[config.mk]
export PLATFORM = ihp-sg13g2
export DESIGN_NAME = mem_region_router
export DESIGN_NICKNAME = d
export VERILOG_FILES = /design/src/rtl/mem_region_router.sv
export SDC_FILE = /design/constraint.sdc
export NUM_CORES = 1
export LEC_CHECK = 0
export ABC_AREA = 1
export ABC_CLOCK_PERIOD_IN_PS = 1200
export BUFFER_PORTS_ARGS = -buffer_cell sg13g2_buf_2
export CORE_MARGIN = 35
export CORE_UTILIZATION = 25
export DETAILED_ROUTE_END_ITERATION = 7
export SETUP_SLACK_MARGIN = 0.02
export SLEW_MARGIN = 20
export SYNTH_ARGS = -nofsm -noshare
export SYNTH_HDL_FRONTEND = slang
export SYNTH_SLANG_ARGS = --single-unit
[constraint.sdc]
create_clock -name clk -period 1.2 [get_ports clk]
set_input_delay 0.24 -clock clk [delete_from_list [all_inputs] [get_ports clk]]
set_output_delay 0.24 -clock clk [all_outputs]
set_load 0.02 [all_outputs]
[src/rtl/mem_region_router.sv]
// mem_region_router: routes the core data-memory bus to NUM_TGT address
// regions, one transaction in flight, with a per-transaction response
// timeout and an error response for unmapped or write-protected accesses.
module mem_region_router #(
  parameter int                      MEM_W       = 32,
  parameter int                      NUM_TGT     = 4,
  parameter logic [NUM_TGT*32-1:0]   TGT_BASE    = {NUM_TGT{32'h0}},
  parameter logic [NUM_TGT*32-1:0]   TGT_SIZE    = {NUM_TGT{32'h1000}},
  parameter logic [NUM_TGT-1:0]      TGT_RO      = '0,
  parameter int                      TIMEOUT_CYC = 255
) (
  input  logic                     clk,
  input  logic                     rst,
  // core side
  input  logic                     vproc_mem_req_o,
  input  logic [31:0]              vproc_mem_addr_o,
  input  logic                     vproc_mem_we_o,
  input  logic [MEM_W/8-1:0]       vproc_mem_be_o,
  input  logic [MEM_W-1:0]         vproc_mem_wdata_o,
  output logic                     vproc_mem_rvalid_i,
  output logic                     vproc_mem_err_i,
  output logic [MEM_W-1:0]         vproc_mem_rdata_i,
  // target side
  output logic [NUM_TGT-1:0]       tgt_req_o,
  output logic [31:0]              tgt_addr_o,
  output logic                     tgt_we_o,
  output logic [MEM_W/8-1:0]       tgt_be_o,
  output logic [MEM_W-1:0]         tgt_wdata_o,
  input  logic [NUM_TGT-1:0]       tgt_rvalid_i,
  input  logic [NUM_TGT-1:0]       tgt_err_i,
  input  logic [NUM_TGT*MEM_W-1:0] tgt_rdata_i,
  output logic                     busy_o
);

  localparam int SEL_W = (NUM_TGT > 1) ? $clog2(NUM_TGT) : 1;
  localparam int CNT_W = $clog2(TIMEOUT_CYC + 1);
  localparam logic [CNT_W-1:0] CNT_LAST = CNT_W'(TIMEOUT_CYC - 1);

  typedef enum logic [2:0] {
    S_IDLE  = 3'd0,
    S_ISSUE = 3'd1,
    S_WAIT  = 3'd2,
    S_RESP  = 3'd3,
    S_ERR   = 3'd4
  } state_e;

  state_e             state_q, state_d;
  logic [31:0]        addr_q, addr_d;
  logic               we_q, we_d;
  logic [MEM_W/8-1:0] be_q, be_d;
  logic [MEM_W-1:0]   wdata_q, wdata_d;
  logic [SEL_W-1:0]   sel_q, sel_d;
  logic [CNT_W-1:0]   cnt_q, cnt_d;
  logic [MEM_W-1:0]   rdata_q, rdata_d;

  logic               dec_hit;
  logic [SEL_W-1:0]   dec_sel;
  logic [31:0]        dec_base;
  logic [MEM_W-1:0]   sel_rdata;

  // Address decode: scan high to low so the lowest matching index wins.
  always_comb begin
    // NOTE: every comb output gets a default first so no path leaves it
    // unassigned, which would otherwise infer a latch.
    dec_hit  = 1'b0;
    dec_sel  = '0;
    dec_base = TGT_BASE[31:0];
    for (int i = NUM_TGT - 1; i >= 0; i--) begin
      if ((vproc_mem_addr_o & ~(TGT_SIZE[i*32 +: 32] - 32'd1)) == TGT_BASE[i*32 +: 32]) begin
        dec_hit  = 1'b1;
        dec_sel  = SEL_W'(i);
        dec_base = TGT_BASE[i*32 +: 32];
      end
    end
  end

  assign sel_rdata = tgt_rdata_i[MEM_W*int'(sel_q) +: MEM_W];

  // State and datapath registers, synchronous active-low reset.
  always_ff @(posedge clk) begin
    // NOTE: sequential state uses non-blocking assignments so every register
    // samples pre-edge values regardless of statement order.
    if (!rst) begin
      state_q <= S_IDLE;
      addr_q  <= '0;
      we_q    <= 1'b0;
      be_q    <= '0;
      wdata_q <= '0;
      sel_q   <= '0;
      cnt_q   <= '0;
      rdata_q <= '0;
    end else begin
      state_q <= state_d;
      addr_q  <= addr_d;
      we_q    <= we_d;
      be_q    <= be_d;
      wdata_q <= wdata_d;
      sel_q   <= sel_d;
      cnt_q   <= cnt_d;
      rdata_q <= rdata_d;
    end
  end

  // Next-state logic: transaction sequencing, latching and timeout counting.
  always_comb begin
    state_d = state_q;
    addr_d  = addr_q;
    we_d    = we_q;
    be_d    = be_q;
    wdata_d = wdata_q;
    sel_d   = sel_q;
    cnt_d   = cnt_q;
    rdata_d = rdata_q;
    unique case (state_q)
      S_IDLE: begin
        if (vproc_mem_req_o) begin
          addr_d  = vproc_mem_addr_o - dec_base;
          we_d    = vproc_mem_we_o;
          be_d    = vproc_mem_be_o;
          wdata_d = vproc_mem_wdata_o;
          sel_d   = dec_sel;
          if (dec_hit && !(vproc_mem_we_o && TGT_RO[dec_sel])) state_d = S_ISSUE;
          else                                                 state_d = S_ERR;
        end
      end
      S_ISSUE: begin
        cnt_d   = '0;
        state_d = S_WAIT;
      end
      S_WAIT: begin
        // Error beats valid when a target raises both in the same cycle.
        if (tgt_err_i[sel_q]) begin
          state_d = S_ERR;
        end else if (tgt_rvalid_i[sel_q]) begin
          rdata_d = we_q ? '0 : sel_rdata;
          state_d = S_RESP;
        end else if (cnt_q == CNT_LAST) begin
          state_d = S_ERR;
        end else begin
          cnt_d = cnt_q + 1'b1;
        end
      end
      S_RESP:  state_d = S_IDLE;
      S_ERR:   state_d = S_IDLE;
      default: state_d = S_IDLE;
    endcase
  end

  // Outputs decoded from the current state and latched transaction.
  always_comb begin
    tgt_req_o          = '0;
    vproc_mem_rvalid_i = (state_q == S_RESP);
    vproc_mem_err_i    = (state_q == S_ERR);
    vproc_mem_rdata_i  = (state_q == S_RESP) ? rdata_q : '0;
    busy_o             = (state_q != S_IDLE);
    if (state_q == S_ISSUE) tgt_req_o[sel_q] = 1'b1;
  end

  assign tgt_addr_o  = addr_q;
  assign tgt_we_o    = we_q;
  assign tgt_be_o    = be_q;
  assign tgt_wdata_o = wdata_q;

endmodule

[ihp-sg13g2_excerpts/config.mk]
# Excerpt of ihp-sg13g2/config.mk
# The design's config.mk overrides what is set with ?=.
export DONT_USE_CELLS += \
sg13g2_lgcp_1 \
sg13g2_sighold \
sg13g2_slgcp_1 \
sg13g2_dfrbp_2
export CORE_MARGIN ?= 17.5
export PLACE_DENSITY ?= 0.65
export MIN_ROUTING_LAYER    ?= Metal2
export MAX_ROUTING_LAYER    ?= Metal5
[ihp-sg13g2_excerpts/tech.lef]
# Excerpt of ihp-sg13g2/lef/sg13g2_tech.lef
LAYER Metal2
  TYPE ROUTING ;
  DIRECTION VERTICAL ;
  PITCH 0.48 ;
  WIDTH 0.20 ;
END Metal2
LAYER Metal3
  TYPE ROUTING ;
  DIRECTION HORIZONTAL ;
  PITCH 0.42 ;
  WIDTH 0.20 ;
END Metal3
LAYER Metal4
  TYPE ROUTING ;
  DIRECTION VERTICAL ;
  PITCH 0.48 ;
  WIDTH 0.20 ;
END Metal4
LAYER Metal5
  TYPE ROUTING ;
  DIRECTION HORIZONTAL ;
  PITCH 0.42 ;
  WIDTH 0.20 ;
END Metal5
# Excerpt of ihp-sg13g2/lef/sg13g2_stdcell.lef
SITE CoreSite
  CLASS CORE ;
  SIZE 0.48 BY 3.78 ;
END CoreSite
[ihp-sg13g2_excerpts/setRC.tcl]
# Excerpt of ihp-sg13g2/setRC.tcl
# Resistance in kohm and capacitance in pF, per um of wire. Final timing uses extracted values instead.
set_layer_rc -layer Metal2 -resistance 2.53519E-03 -capacitance 1.69121E-04
set_layer_rc -layer Metal3 -resistance 1.54329E-03 -capacitance 1.82832E-04
set_layer_rc -layer Metal4 -resistance 6.31424E-04 -capacitance 1.66454E-04
set_layer_rc -layer Metal5 -resistance 6.84051E-04 -capacitance 8.57431E-05
set_wire_rc -signal -resistance 2.07259E-03 -capacitance 1.73072E-04
set_wire_rc -clock -resistance 2.48603E-03 -capacitance 1.44812E-04
[ihp-sg13g2_excerpts/cells.lib]
/* Parts of the Liberty data used for synthesis and timing (excerpt, values as in the source). It
   holds, for a selection of cell families, the type with the most total area after synthesis of run
   1. It also covers part of the worst setup path after synthesis of run 1. Some of that path's arcs
   have their delay table, with only the index points near the path's slews and loads. Further
   tables are examples, with their first few index points only. Other cells, attributes and tables
   are omitted. */
/* ihp-sg13g2/lib/sg13g2_stdcell_typ_1p20V_25C.lib */
library (sg13g2_stdcell_typ_1p20V_25C) {
  delay_model : table_lookup;
  capacitive_load_unit (1,pf);
  leakage_power_unit : "1pW";
  time_unit : "1ns";
  voltage_unit : "1V";
  nom_temperature : 25;
  nom_voltage : 1.2;
  operating_conditions (sg13g2_stdcell_typ_1p20V_25C) {
    process : 1;
    temperature : 25;
    voltage : 1.2;
  }
  power_lut_template (POWER_7x7ds1) {
    variable_1 : input_transition_time;
    variable_2 : total_output_net_capacitance;
  }
  lu_table_template (TIMING_DELAY_7x7ds1) {
    variable_1 : input_net_transition;
    variable_2 : total_output_net_capacitance;
  }
  power_lut_template (passive_POWER_7x1ds1) {
    variable_1 : input_transition_time;
  }
  cell (sg13g2_a21oi_1) {
    area : 9.072;
    cell_leakage_power : 114.477;
    pin (Y) {
      direction : "output";
      function : "!((A1*A2)+B1)";
      max_capacitance : 0.3;
      internal_power () {
        related_pin : "B1";
        rise_power (POWER_7x7ds1) {
          index_1 ("0.0186, 0.0966");
          index_2 ("0.001, 0.0234");
          values ( \
            "0.00220478, 0.00264468", \
            "0.00214634, 0.00240001" \
          );
        }
      }
    }
    pin (A1) {
      direction : "input";
      capacitance : 0.00301392;
    }
    pin (A2) {
      direction : "input";
      capacitance : 0.00304949;
    }
    pin (B1) {
      direction : "input";
      capacitance : 0.00287829;
    }
  }
  cell (sg13g2_buf_1) {
    area : 7.2576;
    pin (X) {
      direction : "output";
      function : "A";
      max_capacitance : 0.3;
      timing () {
        related_pin : "A";
        timing_sense : positive_unate;
        timing_type : combinational;
        cell_fall (TIMING_DELAY_7x7ds1) {
          index_1 ("0.0966, 0.174");
          index_2 ("0.0234, 0.039, 0.0648");
          values ( \
            "0.142136, 0.177085, 0.234525", \
            "0.163464, 0.198522, 0.256115" \
          );
        }
      }
    }
    pin (A) {
      direction : "input";
      capacitance : 0.00226339;
    }
  }
  cell (sg13g2_dfrbpq_1) {
    area : 48.9888;
    cell_leakage_power : 510.516;
    pin (Q) {
      direction : "output";
      function : "IQ";
      max_capacitance : 0.3;
      timing () {
        related_pin : "CLK";
        timing_sense : non_unate;
        timing_type : rising_edge;
        cell_rise (TIMING_DELAY_7x7ds1) {
          index_1 ("0.0186, 0.0966, 0.174");
          index_2 ("0.001, 0.0234");
          values ( \
            "0.156312, 0.221556", \
            "0.193883, 0.259702", \
            "0.219552, 0.28525" \
          );
        }
      }
    }
    pin (CLK) {
      direction : "input";
      capacitance : 0.00276968;
      internal_power () {
        rise_power (passive_POWER_7x1ds1) {
          index_1 ("0.0186, 0.0966");
          values ( \
            "0.0110468, 0.0106605" \
          );
        }
      }
    }
    pin (D) {
      direction : "input";
      capacitance : 0.00141962;
    }
    pin (RESET_B) {
      direction : "input";
      capacitance : 0.00508666;
    }
    ff (IQ,IQN) {
      clear : "RESET_B'";
      clocked_on : "CLK";
      next_state : "D";
    }
  }
  cell (sg13g2_inv_4) {
    area : 10.8864;
    pin (Y) {
      direction : "output";
      function : "!(A)";
      max_capacitance : 1.2;
      timing () {
        related_pin : "A";
        timing_sense : negative_unate;
        timing_type : combinational;
        cell_fall (TIMING_DELAY_7x7ds1) {
          index_1 ("0.0186, 0.0966");
          index_2 ("0.001, 0.0936");
          values ( \
            "0.0162646, 0.0721143", \
            "0.0319803, 0.117677" \
          );
        }
      }
    }
    pin (A) {
      direction : "input";
      capacitance : 0.0112211;
    }
  }
  cell (sg13g2_nor3_1) {
    area : 9.072;
    pin (Y) {
      direction : "output";
      function : "!(A+B+C)";
      max_capacitance : 0.3;
      timing () {
        related_pin : "B";
        timing_sense : negative_unate;
        timing_type : combinational;
        cell_rise (TIMING_DELAY_7x7ds1) {
          index_1 ("0.0186, 0.0966, 0.174");
          index_2 ("0.001, 0.0234");
          values ( \
            "0.0713288, 0.270165", \
            "0.0964829, 0.298894", \
            "0.112423, 0.325133" \
          );
        }
      }
    }
    pin (A) {
      direction : "input";
      capacitance : 0.00301098;
    }
    pin (B) {
      direction : "input";
      capacitance : 0.00302226;
    }
    pin (C) {
      direction : "input";
      capacitance : 0.00289876;
    }
  }
  cell (sg13g2_o21ai_1) {
    area : 9.072;
    cell_leakage_power : 126.64;
    pin (Y) {
      direction : "output";
      function : "!((A1+A2)*B1)";
      max_capacitance : 0.3;
    }
    pin (A1) {
      direction : "input";
      capacitance : 0.00337155;
    }
    pin (A2) {
      direction : "input";
      capacitance : 0.0033406;
    }
    pin (B1) {
      direction : "input";
      capacitance : 0.00320963;
    }
  }
}
Use of the excerpt's cells after synthesis of run 1.
Cells by type: dfrbpq_1 (count 112, area 5486.7 µm²); a21oi_1 (count 110, area 997.9 µm²); o21ai_1 (count 71, area 644.1 µm²); buf_1 (count 20, area 145.2 µm²); nor3_1 (count 5, area 45.4 µm²); inv_4 (count 1, area 10.9 µm²); types not in the excerpt (20) (count 283, area 2478.5 µm²); all cells (count 602, area 9808.6 µm²).

Cell delays on the worst setup path before layout of run 1. Ideal clock, no wire load.

Kind: register -> output. Clock arrival at the launching flip-flop: 0.0000 ns.

Arc by arc: dfrbpq_1 (timing arc CLK -> Q, transitions rise -> rise, input transition 0.0000 ns, fanout 3, load 0.0174 pF, cell delay 0.1950 ns); inv_4 (timing arc A -> Y, transitions rise -> fall, input transition 0.0801 ns, fanout 3, load 0.0113 pF, cell delay 0.0375 ns); nor3_1 (timing arc B -> Y, transitions fall -> rise, input transition 0.0252 ns, fanout 2, load 0.0229 pF, cell delay 0.2683 ns); inv_1 (timing arc A -> Y, transitions rise -> fall, input transition 0.3178 ns, fanout 5, load 0.0124 pF, cell delay 0.1322 ns); buf_1 (timing arc A -> X, transitions fall -> fall, input transition 0.0978 ns, fanout 10, load 0.0285 pF, cell delay 0.1539 ns); nor2b_1 (timing arc A -> Y, transitions fall -> rise, input transition 0.0955 ns, fanout 1, load 0.0200 pF, cell delay 0.1809 ns).

Arrival: 0.9679 ns. Data required time: 0.9600 ns. Path slack: -0.0079 ns.

==> flow_metrics.py, run 1 <==
metrics = {
    "power_and_ir_drop": {
        "p_sw_uw": 2070,
        "combPwrFrac": 0.177,
        "swShare": 0.197,
        "p_seq_frac": 0.530,
        "power.leakage_uw": 1.56,
        "irDropWorstVdd_mv": 12.3,
        "power_frac_clock": 0.293,
        "power_density_nw_per_um2": 706,
        "intPower_uw": 8440,
    },
    "die": {
        "die_area_um2": 71900,
        "core_um2": 38100,
        "initial_utilization": 0.257,
        "core.rowCount": 51,
        "die_width_um": 268,
        "ios": 316,
        "nWellTaps": 0,
        "die_y_um": 268,
    },
    "placement": {
        "place_area_um2": 12700,
        "hpwl_mm": 23.1,
        "port_buffers": 210,
        "placed_cells": 955,
        "routabilityCongestion": 0.608,
        "dpl_worst_slack_ns": 0.0267,
    },
    "global_routing": {
        "grt_usage": 0.0490,
        "grt_overflow": 0,
        "grt_max_degree": 17,
        "grt_pass1_vias": 5041,
        "grt_antenna_before_repair": 0,
        "grt_pass1_wl_mm": 38.4,
    },
    "timing": {
        "fin_skew_ns": 0.0108,
        "fin_setup_tns_ns": -2.60,
        "tightest_slew_ns": 0.239,
        "slew-limit-headroom": 0.905,
        "fmax_mhz": 768,
        "setup_ws_ns": -0.102,
        "finalSetupViolCount": 34,
        "finalHoldViolCount": 0,
        "drv_fanout": 1,
        "rsz0062_at_grt": "true",
        "final.min_clock_period_ns": 1.30,
        "maxSlewViolCount": 0,
        "period_share": 1.09,
    },
    "route": {
        "drt_iter0_drc": 192,
        "via_count": 4885,
        "wl_metal3_mm": 12.9,
        "metal4_length_um": 336,
        "wirelength_mm": 27.6,
        "wl_per_cell_um": 27.8,
        "drtPass1Iterations": 4,
        "viasPerCell": 4.92,
        "wl_metal2_mm": 14.3,
        "antenna_left": 0,
        "drc": 0,
    },
    "synth": {
        "ys_seq_area_frac": 0.559,
        "ys_warn_count": 1,
        "syn_avg_cell_area_um2": 16.3,
        "synth-seq-cells": 112,
        "synth_area_um2": 9810,
        "yosys.cell_types.count": 26,
        "syn_inst": 602,
    },
    "worst_setup_path": {
        "startpoint": "state_q[0]",
        "critPathKind": "reg2out",
        "critPathArrivalTime_ns": 1.06,
        "crit_path_end_kind": "primary output",
        "r2r-end": "tgt_addr_o[4]",
        "r2r_cells": 11,
        "startpoint_type": "flop",
        "path_max_fanout": 8,
        "critPathCapture": "vproc_mem_rdata_i[3]",
        "r2r_slack_ns": -0.03,
        "cp.required_ns": 0.96,
        "r2r-start": "state_q[0]",
    },
    "final_layout": {
        "nFillCells": 2384,
        "fin_cells": 992,
        "area_growth_pct": 51.9,
        "layout-drive-gt1-share": 0.346,
        "final_area_um2": 14900,
        "utilization": 0.391,
        "n_antenna_cell": 0,
        "nNetsFinal": 1202,
    },
    "clocking": {
        "clockRootBuffer": "buf_8",
        "clkLatencyLatePin_ns": 0.31,
        "cts_tree": "done",
        "cts_buffer_depth": 2,
        "cts_htree_levels": 4,
        "path_clk_slew_ns": 0.03,
        "cts_buffers": 17,
        "cts.sinks": 112,
    },
    "status": {
        "outcome": "finished with violations",
        "violations": "max-fanout violations, negative setup slack",
    },
    "worst_hold_path": {
        "min_path_type": "in2reg",
        "worstHoldStart": "tgt_rdata_i[0]",
    },
    "job": {
        "drv_cap": 0,
    },
}
[worst min path at each step]
stage	to	slack, ns	cells past startpoint
after floorplan	cnt_q[2]	0.27	2
after global placement	tgt_be_o[1]	0.28	2
after detailed placement	tgt_addr_o[3]	0.28	2
after CTS	rdata_q[0]	0.11	3
after global routing	rdata_q[0]	0.08	3
final	rdata_q[0]	0.14	3
[critical path, cell delays in order, from the launching register on]
cell and delay, ns:
dfrbpq_2 0.20, inv_4 0.03, nor3_2 0.14, inv_4 0.10, buf_2 0.11, nor2b_1 0.06, buf_2 0.11
[power groups by stage]
stage	Combinational [uW]	Clock (uW)	Sequential (uW)
floorplan	523	0	5780
global placement	1280	0	5620
detailed placement	1290	0	5630
CTS	1330	3190	5580
global route	1990	3310	5600
finish	1860	3080	5580
[synthesized netlist by cell type]
cell type    n  area [um^2]
dfrbpq_1   112         5490
nand2b_1     1         9.07
nor2_1      63          457
nor2_2       2         21.8
nand3_1      6         54.4
tiehi        1         7.26
inv_8        1         18.1
buf_8        4         94.3
nor3_2      30          490
tielo        1         7.26
nand2b_2     1         14.5
nand2_1     30          218
buf_2        8         72.6
inv_2        3         21.8
nor3_1       5         45.4
buf_1       20          145
inv_4        1         10.9
buf_4       12          174
a21oi_1    110          998
and2_1       1         9.07
o21ai_1     71          644
inv_1       78          425
nor2b_1     36          327
nor2b_2      1         12.7
nand2_2      3         32.7
nand3b_1     1         12.7
[cell usage in the layout, fill, tap and decap left out, types with 2 or more instances in the layout]
cell type  count
buf_2        210
tiehi        112
dfrbpq_1     109
a21oi_1      108
inv_1         76
o21ai_1       71
nor2_1        62
buf_1         43
buf_16        40
nor3_2        32
nand2_1       28
nor2b_1       25
buf_8         25
nor2b_2       12
nand3_1        6
nand2_2        5
inv_2          4
nor2_2         3
nor3_1         3
tielo          3
buf_4          3
dfrbpq_2       3
inv_4          2
a21oi_2        2
[repair_timing]
| action | 4_1_cts | 5_1_grt |
|---|---|---|
| resized for setup | 25 | 105 |
| setup endpoints to repair | 34 | 137 |
| pin swaps | 4 | 21 |
| setup buffers | 7 | 16 |
| hold buffers | 0 | 0 |
[registers in the layout, summed over array words and instances, names as in the netlist]
| register | count |
|---|---|
| tgt_we_o | 1 |
| tgt_be_o | 4 |
| cnt_q | 8 |
| tgt_addr_o | 32 |
| tgt_wdata_o | 32 |
| rdata_q | 32 |
| state_q | 3 |
[through the flow]
stage / total power (uW) / hold slack, ns
3_5_place_dp: 6920 / 0.278
3_3_place_gp: 6900 / 0.275
6_report: 10500 / 0.136
2_1_floorplan: 6300 / 0.270
5_1_grt: 10900 / 0.0824
4_1_cts: 10100 / 0.113
[per-layer routing]
metal	up-vias	part of all wire	GRT usage
Metal2	2142	0.52	0.113
Metal4	0	0.012	0
Metal1	2704	-	-
Metal3	39	0.47	0.0852
Metal5	-	0	0
[cells by family after synthesis]
kind of cell | synth area share
AOI/OAI and AO/OA | 0.167
and+or+nand+nor | 0.174
buffers and inverters | 0.0980
DFF | 0.559
other | 0.00148
[final cells by class]
| cell class | instances | area [um^2] | share of cell area |
|---|---|---|---|
| clock buffer | 17 | 749 | 0.0503 |
| tie | 115 | 835 | 0.0560 |
| sequential | 112 | 5490 | 0.369 |
| multi-input combinational | 361 | 3420 | 0.230 |
| inverter | 83 | 483 | 0.0324 |
| timing repair buffer | 304 | 3920 | 0.263 |
Note: power is estimated with default switching activity, not from simulation.
==> inputs of run 2 (changes only) <==
ABC_AREA = default   (was 1)
==> run 2 against run 1 <==
The flow still finishes with violations (max-fanout violations, negative setup slack). Combinational power down 58%. Clock power about the same. Critical path depth unchanged. Sequential share of layout area up 0.99 points. Sequential cell count unchanged. Synthesized cell count down 2.5%. Wire length up 8.5%. Clock-buffer cell count unchanged. Register-to-register slack better by 0.05 ns. Utilization down 1.0 points. Synthesized area about the same. Largest power group unchanged.
==> flow_metrics.py, run 2 <==
metrics = {
    "status": {
        "outcome": "finished with violations",
        "violations": "max-fanout violations, negative setup slack",
    },
    "worst_hold_path": {
        "min_path_type": "in2reg",
        "holdPathStages": 3,
    },
    "timing": {
        "finalSetupViolCount": 32,
        "rsz0062_at_grt": "true",
        "finalHoldViolCount": 0,
        "tightest_slew_ns": 0.226,
        "fmax_mhz": 783,
        "period_share": 1.06,
        "maxSlewViolCount": 0,
        "setup_ws_ns": -0.0778,
        "drv_fanout": 1,
        "fin_skew_ns": 0.00182,
        "slew-limit-headroom": 0.910,
        "final.min_clock_period_ns": 1.28,
    },
    "route": {
        "wirelength_mm": 30.0,
        "wl_per_cell_um": 30.6,
        "viasPerCell": 5.29,
        "drc": 0,
        "via_count": 5170,
        "drtPass1Iterations": 4,
        "antenna_left": 0,
        "drt_iter0_drc": 255,
    },
    "worst_setup_path": {
        "r2r_cells": 7,
        "cp.required_ns": 0.96,
        "critPathArrivalTime_ns": 1.04,
        "critPathKind": "reg2out",
        "crit_path_end_kind": "primary output",
        "startpoint_type": "flop",
        "path_max_fanout": 7,
    },
    "final_layout": {
        "area_growth_pct": 47.9,
        "nNetsFinal": 1188,
        "layout_common_cells": "208 x buf_2, 112 x tiehi, 109 x a21oi_1, 109 x dfrbpq_1, 107 x nand2_1",
        "n_antenna_cell": 0,
        "fin_cells": 978,
        "layout-drive-gt1-share": 0.315,
        "layout_commonest_cell": "buf_2",
    },
    "synth": {
        "yosys-top-cells-area": "dfrbpq_1 56%, a21oi_1 10%, nand2_1 8.0%, nand3_1 6.8%, nand3b_1 4.4%",
        "yosys.area.top_type": "dfrbpq_1",
        "synth_top_cells_by_count": "112 x dfrbpq_1, 110 x a21oi_1, 108 x nand2_1",
        "syn_inst": 587,
        "synth-seq-cells": 112,
        "ys_warn_count": 1,
        "yosysMostFrequentCell": "dfrbpq_1",
        "ys_seq_area_frac": 0.559,
        "yosys.cell_types.count": 31,
        "syn_avg_cell_area_um2": 16.7,
        "synth_area_um2": 9810,
        "synth_top_area_frac": 0.559,
        "ys.flop_type": "dfrbpq_1",
    },
    "power_and_ir_drop": {
        "irDropWorstVdd_mv": 10.9,
        "power_density_nw_per_um2": 630,
        "power.leakage_uw": 1.57,
    },
    "clocking": {
        "cts_tree": "done",
        "clockRootBuffer": "buf_8",
        "hold_buffers": 0,
        "path_clk_slew_ns": 0.03,
        "clkLatencyLatePin_ns": 0.30,
        "cts_htree_levels": 4,
        "cts.sinks": 112,
        "cts_buffers": 17,
        "cts_buffer_depth": 2,
    },
    "die": {
        "core_um2": 38100,
        "nWellTaps": 0,
        "ios": 316,
        "initial_utilization": 0.257,
        "die_area_um2": 71900,
        "die_y_um": 268,
        "core.rowCount": 51,
        "die_width_um": 268,
    },
    "global_routing": {
        "grt_overflow": 0,
        "grt_usage": 0.0538,
        "grt_pass1_vias": 5385,
        "grt_pass1_wl_mm": 42.6,
        "grt_antenna_before_repair": 0,
        "grt_max_degree": 17,
    },
    "placement": {
        "routabilityCongestion": 0.594,
        "placed_cells": 947,
        "port_buffers": 210,
        "dpl_worst_slack_ns": -0.137,
        "hpwl_mm": 25.2,
    },
    "job": {
        "drv_cap": 0,
    },
}
run 2: cell types whose count changed in the layout (fill, tap and decap cells not counted), moves of 24 or more:
| cell | change |
|---|---|
| o21ai_1 | -65 |
| nand3_1 | +68 |
| nand2_1 | +79 |
| inv_1 | -69 |
| nand3b_1 | +33 |
| nor3_2 | -29 |
| and2_1 | +28 |
| buf_16 | -24 |
| nor2_1 | -56 |
| buf_8 | +28 |
| nor2b_1 | -24 |
run 2: cells by family (layout without fill, tap and decap cells):
family	after synthesis	in the layout	synth area share
flops	112	112	0.559
mux	2	2	0.00370
buf+inv	65	343	0.0592
simple gates	283	283	0.259
compound gates	123	123	0.117
other cells	2	115	0.00148
run 2: stage by stage:
stage / util / hold WS [ns] / TNS [ns] / power, uW / instance area (um^2)
floorplan: - / 0.264 / 0 / 5670 / 10600
global placement: 0.338 / 0.280 / -0.133 / 6060 / 12900
detailed placement: 0.338 / 0.284 / -0.176 / 6070 / 12900
CTS: 0.375 / 0.0811 / -3.26 / 9200 / 14300
global route: 0.381 / 0.0806 / -5.26 / 9430 / 14500
finish: 0.381 / 0.111 / -1.95 / 9140 / 14500
run 2: metal layers:
metal,track usage,routed length (um)
Metal2,0.124,15500
Metal4,0.00140,396
Metal5,0,0
Metal3,0.0929,14100
run 2: what timing repair did:
item | 4_1_cts | 5_1_grt
setup buffers | 7 | 8
gates cloned | 0 | 0
setup endpoints to repair | 36 | 121
pin swaps | 9 | 21
resized for setup | 61 | 40
endpoints found under the hold margin | 0 | 0
run 2: final timing paths:
kind                         startpoint  slack [ns]               endpoint
setup reg to reg             state_q[0]        0.02               cnt_q[6]
hold / removal    vproc_mem_wdata_o[31]        0.11        tgt_wdata_o[31]
hold reg to reg              rdata_q[8]        0.29             rdata_q[8]
setup / recovery             state_q[2]       -0.08  vproc_mem_rdata_i[31]
run 2: layout make-up:
class / instances / area [um^2]
clock buffer: 17 / 749
fill: 2433 / 23600
inverter: 8 / 49.0
multi-input combinational: 408 / 3770
sequential: 112 / 5490
tie: 115 / 835
timing repair buffer: 318 / 3610
run 2: report_power, final:
part | internal (uW) | switching [uW]
registers | 5220 | 44.6
clock network | 2000 | 1080
logic | 340 | 449
run 2: worst max-delay path, cell delays in order, from the launching register on:
cell      delay [ns]
dfrbpq_2        0.18
nand2b_1        0.10
nor2_2          0.07
buf_8           0.11
buf_8           0.08
and2_1          0.11
buf_8           0.09
==> inputs of run 3 (changes only) <==
GPL_TIMING_DRIVEN = 0   (was default)
MAX_ROUTING_LAYER = Metal4   (was default)
==> run 3 against run 2 <==
The run still ends with max-fanout violations, negative setup slack unresolved. Combinational power increased by 10%. Clock skew increased by 0.00079 ns. Global-route usage rose by 2.6 points. Maximum frequency shrank 8.3%. Wire length up 7.5%. Sequential cell count did not move. Power grew 0.78%. Register-to-register slack worse by 0.18 ns. Clock power is essentially flat. Non-clock buffer count rose by 20. Worst setup slack worse by 0.12 ns. Die area unchanged. Critical path type unchanged. Largest power group unchanged.
==> flow_metrics.py, run 3 (synthesized netlist as in run 2, its figures left out) <==
metrics = {
    "clocking": {
        "hold_buffers": 0,
        "cts.sinks": 112,
        "clockRootBuffer": "buf_8",
        "cts_htree_levels": 4,
        "cts_buffer_depth": 2,
        "clkLatencyLatePin_ns": 0.30,
        "cts_buffers": 17,
        "path_clk_slew_ns": 0.03,
        "cts_tree": "done",
    },
    "die": {
        "core.rowCount": 51,
        "nWellTaps": 0,
        "initial_utilization": 0.257,
        "ios": 316,
        "die_width_um": 268,
        "die_y_um": 268,
        "die_area_um2": 71900,
        "core_um2": 38100,
    },
    "placement": {
        "place_area_um2": 12900,
        "dpl_worst_slack_ns": -0.551,
        "routabilityCongestion": 0.735,
        "hpwl_mm": 26.6,
        "port_buffers": 208,
    },
    "timing": {
        "fin_skew_ns": 0.00260,
        "tightest_slew_ns": 0.248,
        "fmax_mhz": 718,
        "maxSlewViolCount": 0,
        "final.min_clock_period_ns": 1.39,
        "rsz0062_at_grt": "true",
        "slew-limit-headroom": 0.901,
        "finalSetupViolCount": 114,
        "drv_fanout": 1,
        "setup_ws_ns": -0.193,
        "finalHoldViolCount": 0,
        "period_share": 1.16,
    },
    "worst_setup_path": {
        "startpoint": "state_q[1]",
        "crit_chain": "buf_8 > inv_8 > buf_8 > nor2_2 > buf_8 > buf_8 > buf_16 > and2_1 > buf_8",
        "slowest_delay_ns": 0.19,
        "crit_path_end_kind": "primary output",
        "path_max_fanout": 8,
        "cp.required_ns": 0.96,
        "r2r-start": "state_q[1]",
        "critPathCapture": "vproc_mem_rdata_i[25]",
        "startpoint_type": "flop",
        "crit_top_cell": "buf_8",
        "r2r_cells": 13,
        "critPathKind": "reg2out",
        "r2r-end": "tgt_wdata_o[17]",
        "r2r_slack_ns": -0.16,
        "cp_slowest_cell": "dfrbpq_1",
        "critPathArrivalTime_ns": 1.15,
    },
    "route": {
        "viasPerCell": 5.31,
        "wirelength_mm": 32.2,
        "antenna_left": 0,
        "drc": 0,
        "drtPass1Iterations": 5,
        "wl_per_cell_um": 32.3,
        "via_count": 5303,
        "drt_iter0_drc": 208,
    },
    "global_routing": {
        "grt_antenna_before_repair": 0,
        "grt_pass1_vias": 5565,
        "grt_max_degree": 17,
        "grt_overflow": 0,
        "grt_pass1_wl_mm": 45.6,
        "grt_usage": 0.0803,
    },
    "power_and_ir_drop": {
        "power_density_nw_per_um2": 613,
        "power.leakage_uw": 1.56,
        "irDropWorstVdd_mv": 15.3,
    },
    "status": {
        "outcome": "finished with violations",
        "violations": "max-fanout violations, negative setup slack",
    },
    "final_layout": {
        "layout_commonest_cell": "buf_2",
        "n_antenna_cell": 0,
        "area_growth_pct": 53.1,
        "final_area_um2": 15000,
        "layout_common_cells": "190 x buf_2, 112 x tiehi, 109 x a21oi_1, 109 x dfrbpq_1, 107 x nand2_1",
        "layout-drive-gt1-share": 0.303,
        "nNetsFinal": 1208,
    },
    "worst_hold_path": {
        "min_path_type": "in2reg",
    },
    "job": {
        "drv_cap": 0,
    },
}
==> run 3: stage by stage <==
stage	cells	utilization	setup TNS (ns)	total power (uW)	hold slack, ns
3_5_place_dp	954	0.337	-36.40	6080	0.286
5_1_grt	998	0.394	-23.65	9520	0.0792
2_1_floorplan	700	-	0	5670	0.264
4_1_cts	993	0.388	-16.90	9290	0.0851
3_3_place_gp	908	0.328	-9.24	6030	0.275
6_report	998	0.394	-12.58	9210	0.111
==> run 3: how the worst min path moves through the flow <==
| stage | to | start | slack (ns) | cells past startpoint |
|---|---|---|---|---|
| 6_report | tgt_wdata_o[29] | vproc_mem_wdata_o[29] | 0.11 | 3 |
| 5_1_grt | tgt_wdata_o[18] | vproc_mem_wdata_o[18] | 0.08 | 3 |
| 4_1_cts | tgt_wdata_o[16] | vproc_mem_wdata_o[16] | 0.09 | 3 |
| 3_5_place_dp | cnt_q[5] | cnt_q[5] | 0.29 | 2 |
| 3_3_place_gp | cnt_q[5] | cnt_q[5] | 0.28 | 2 |
| 2_1_floorplan | cnt_q[5] | cnt_q[5] | 0.26 | 2 |
==> run 3: metal layers <==
metal | global-route usage | wire length [um]
Metal2 | 0.134 | 16200
Metal3 | 0.0999 | 15100
Metal4 | 0.00170 | 898
Metal5 | - | 0
==> run 3: repair_timing <==
action                     4_1_cts  5_1_grt
pin swaps                       20        3
setup buffers                   25        5
resized for setup              130       18
setup endpoints to repair      135      137
==> run 3: critical path: cells and delay by family, from the launching register on <==
family / cells / cell delay, ns
flip-flops: 1 / 0.19
buffers and inverters: 7 / 0.49
AND/OR/NAND/NOR: 2 / 0.17
==> run 3: area by class of cell <==
| class | instances | area (um^2) |
|---|---|---|
| inverters | 8 | 58.1 |
| multi-input cells | 408 | 3750 |
| clock buffers | 17 | 749 |
| repair buffers | 284 | 3500 |
| fillers | 2377 | 23100 |
| plain buffers | 54 | 637 |
| flip-flops and latches | 112 | 5490 |
| tie cells | 115 | 835 |
==> run 3: power by group <==
group	switching, uW	total, uW	internal, uW
Combinational	482	869	386
Clock	1080	3070	2000
Sequential	43.2	5270	5220
Total	1600	9210	7610
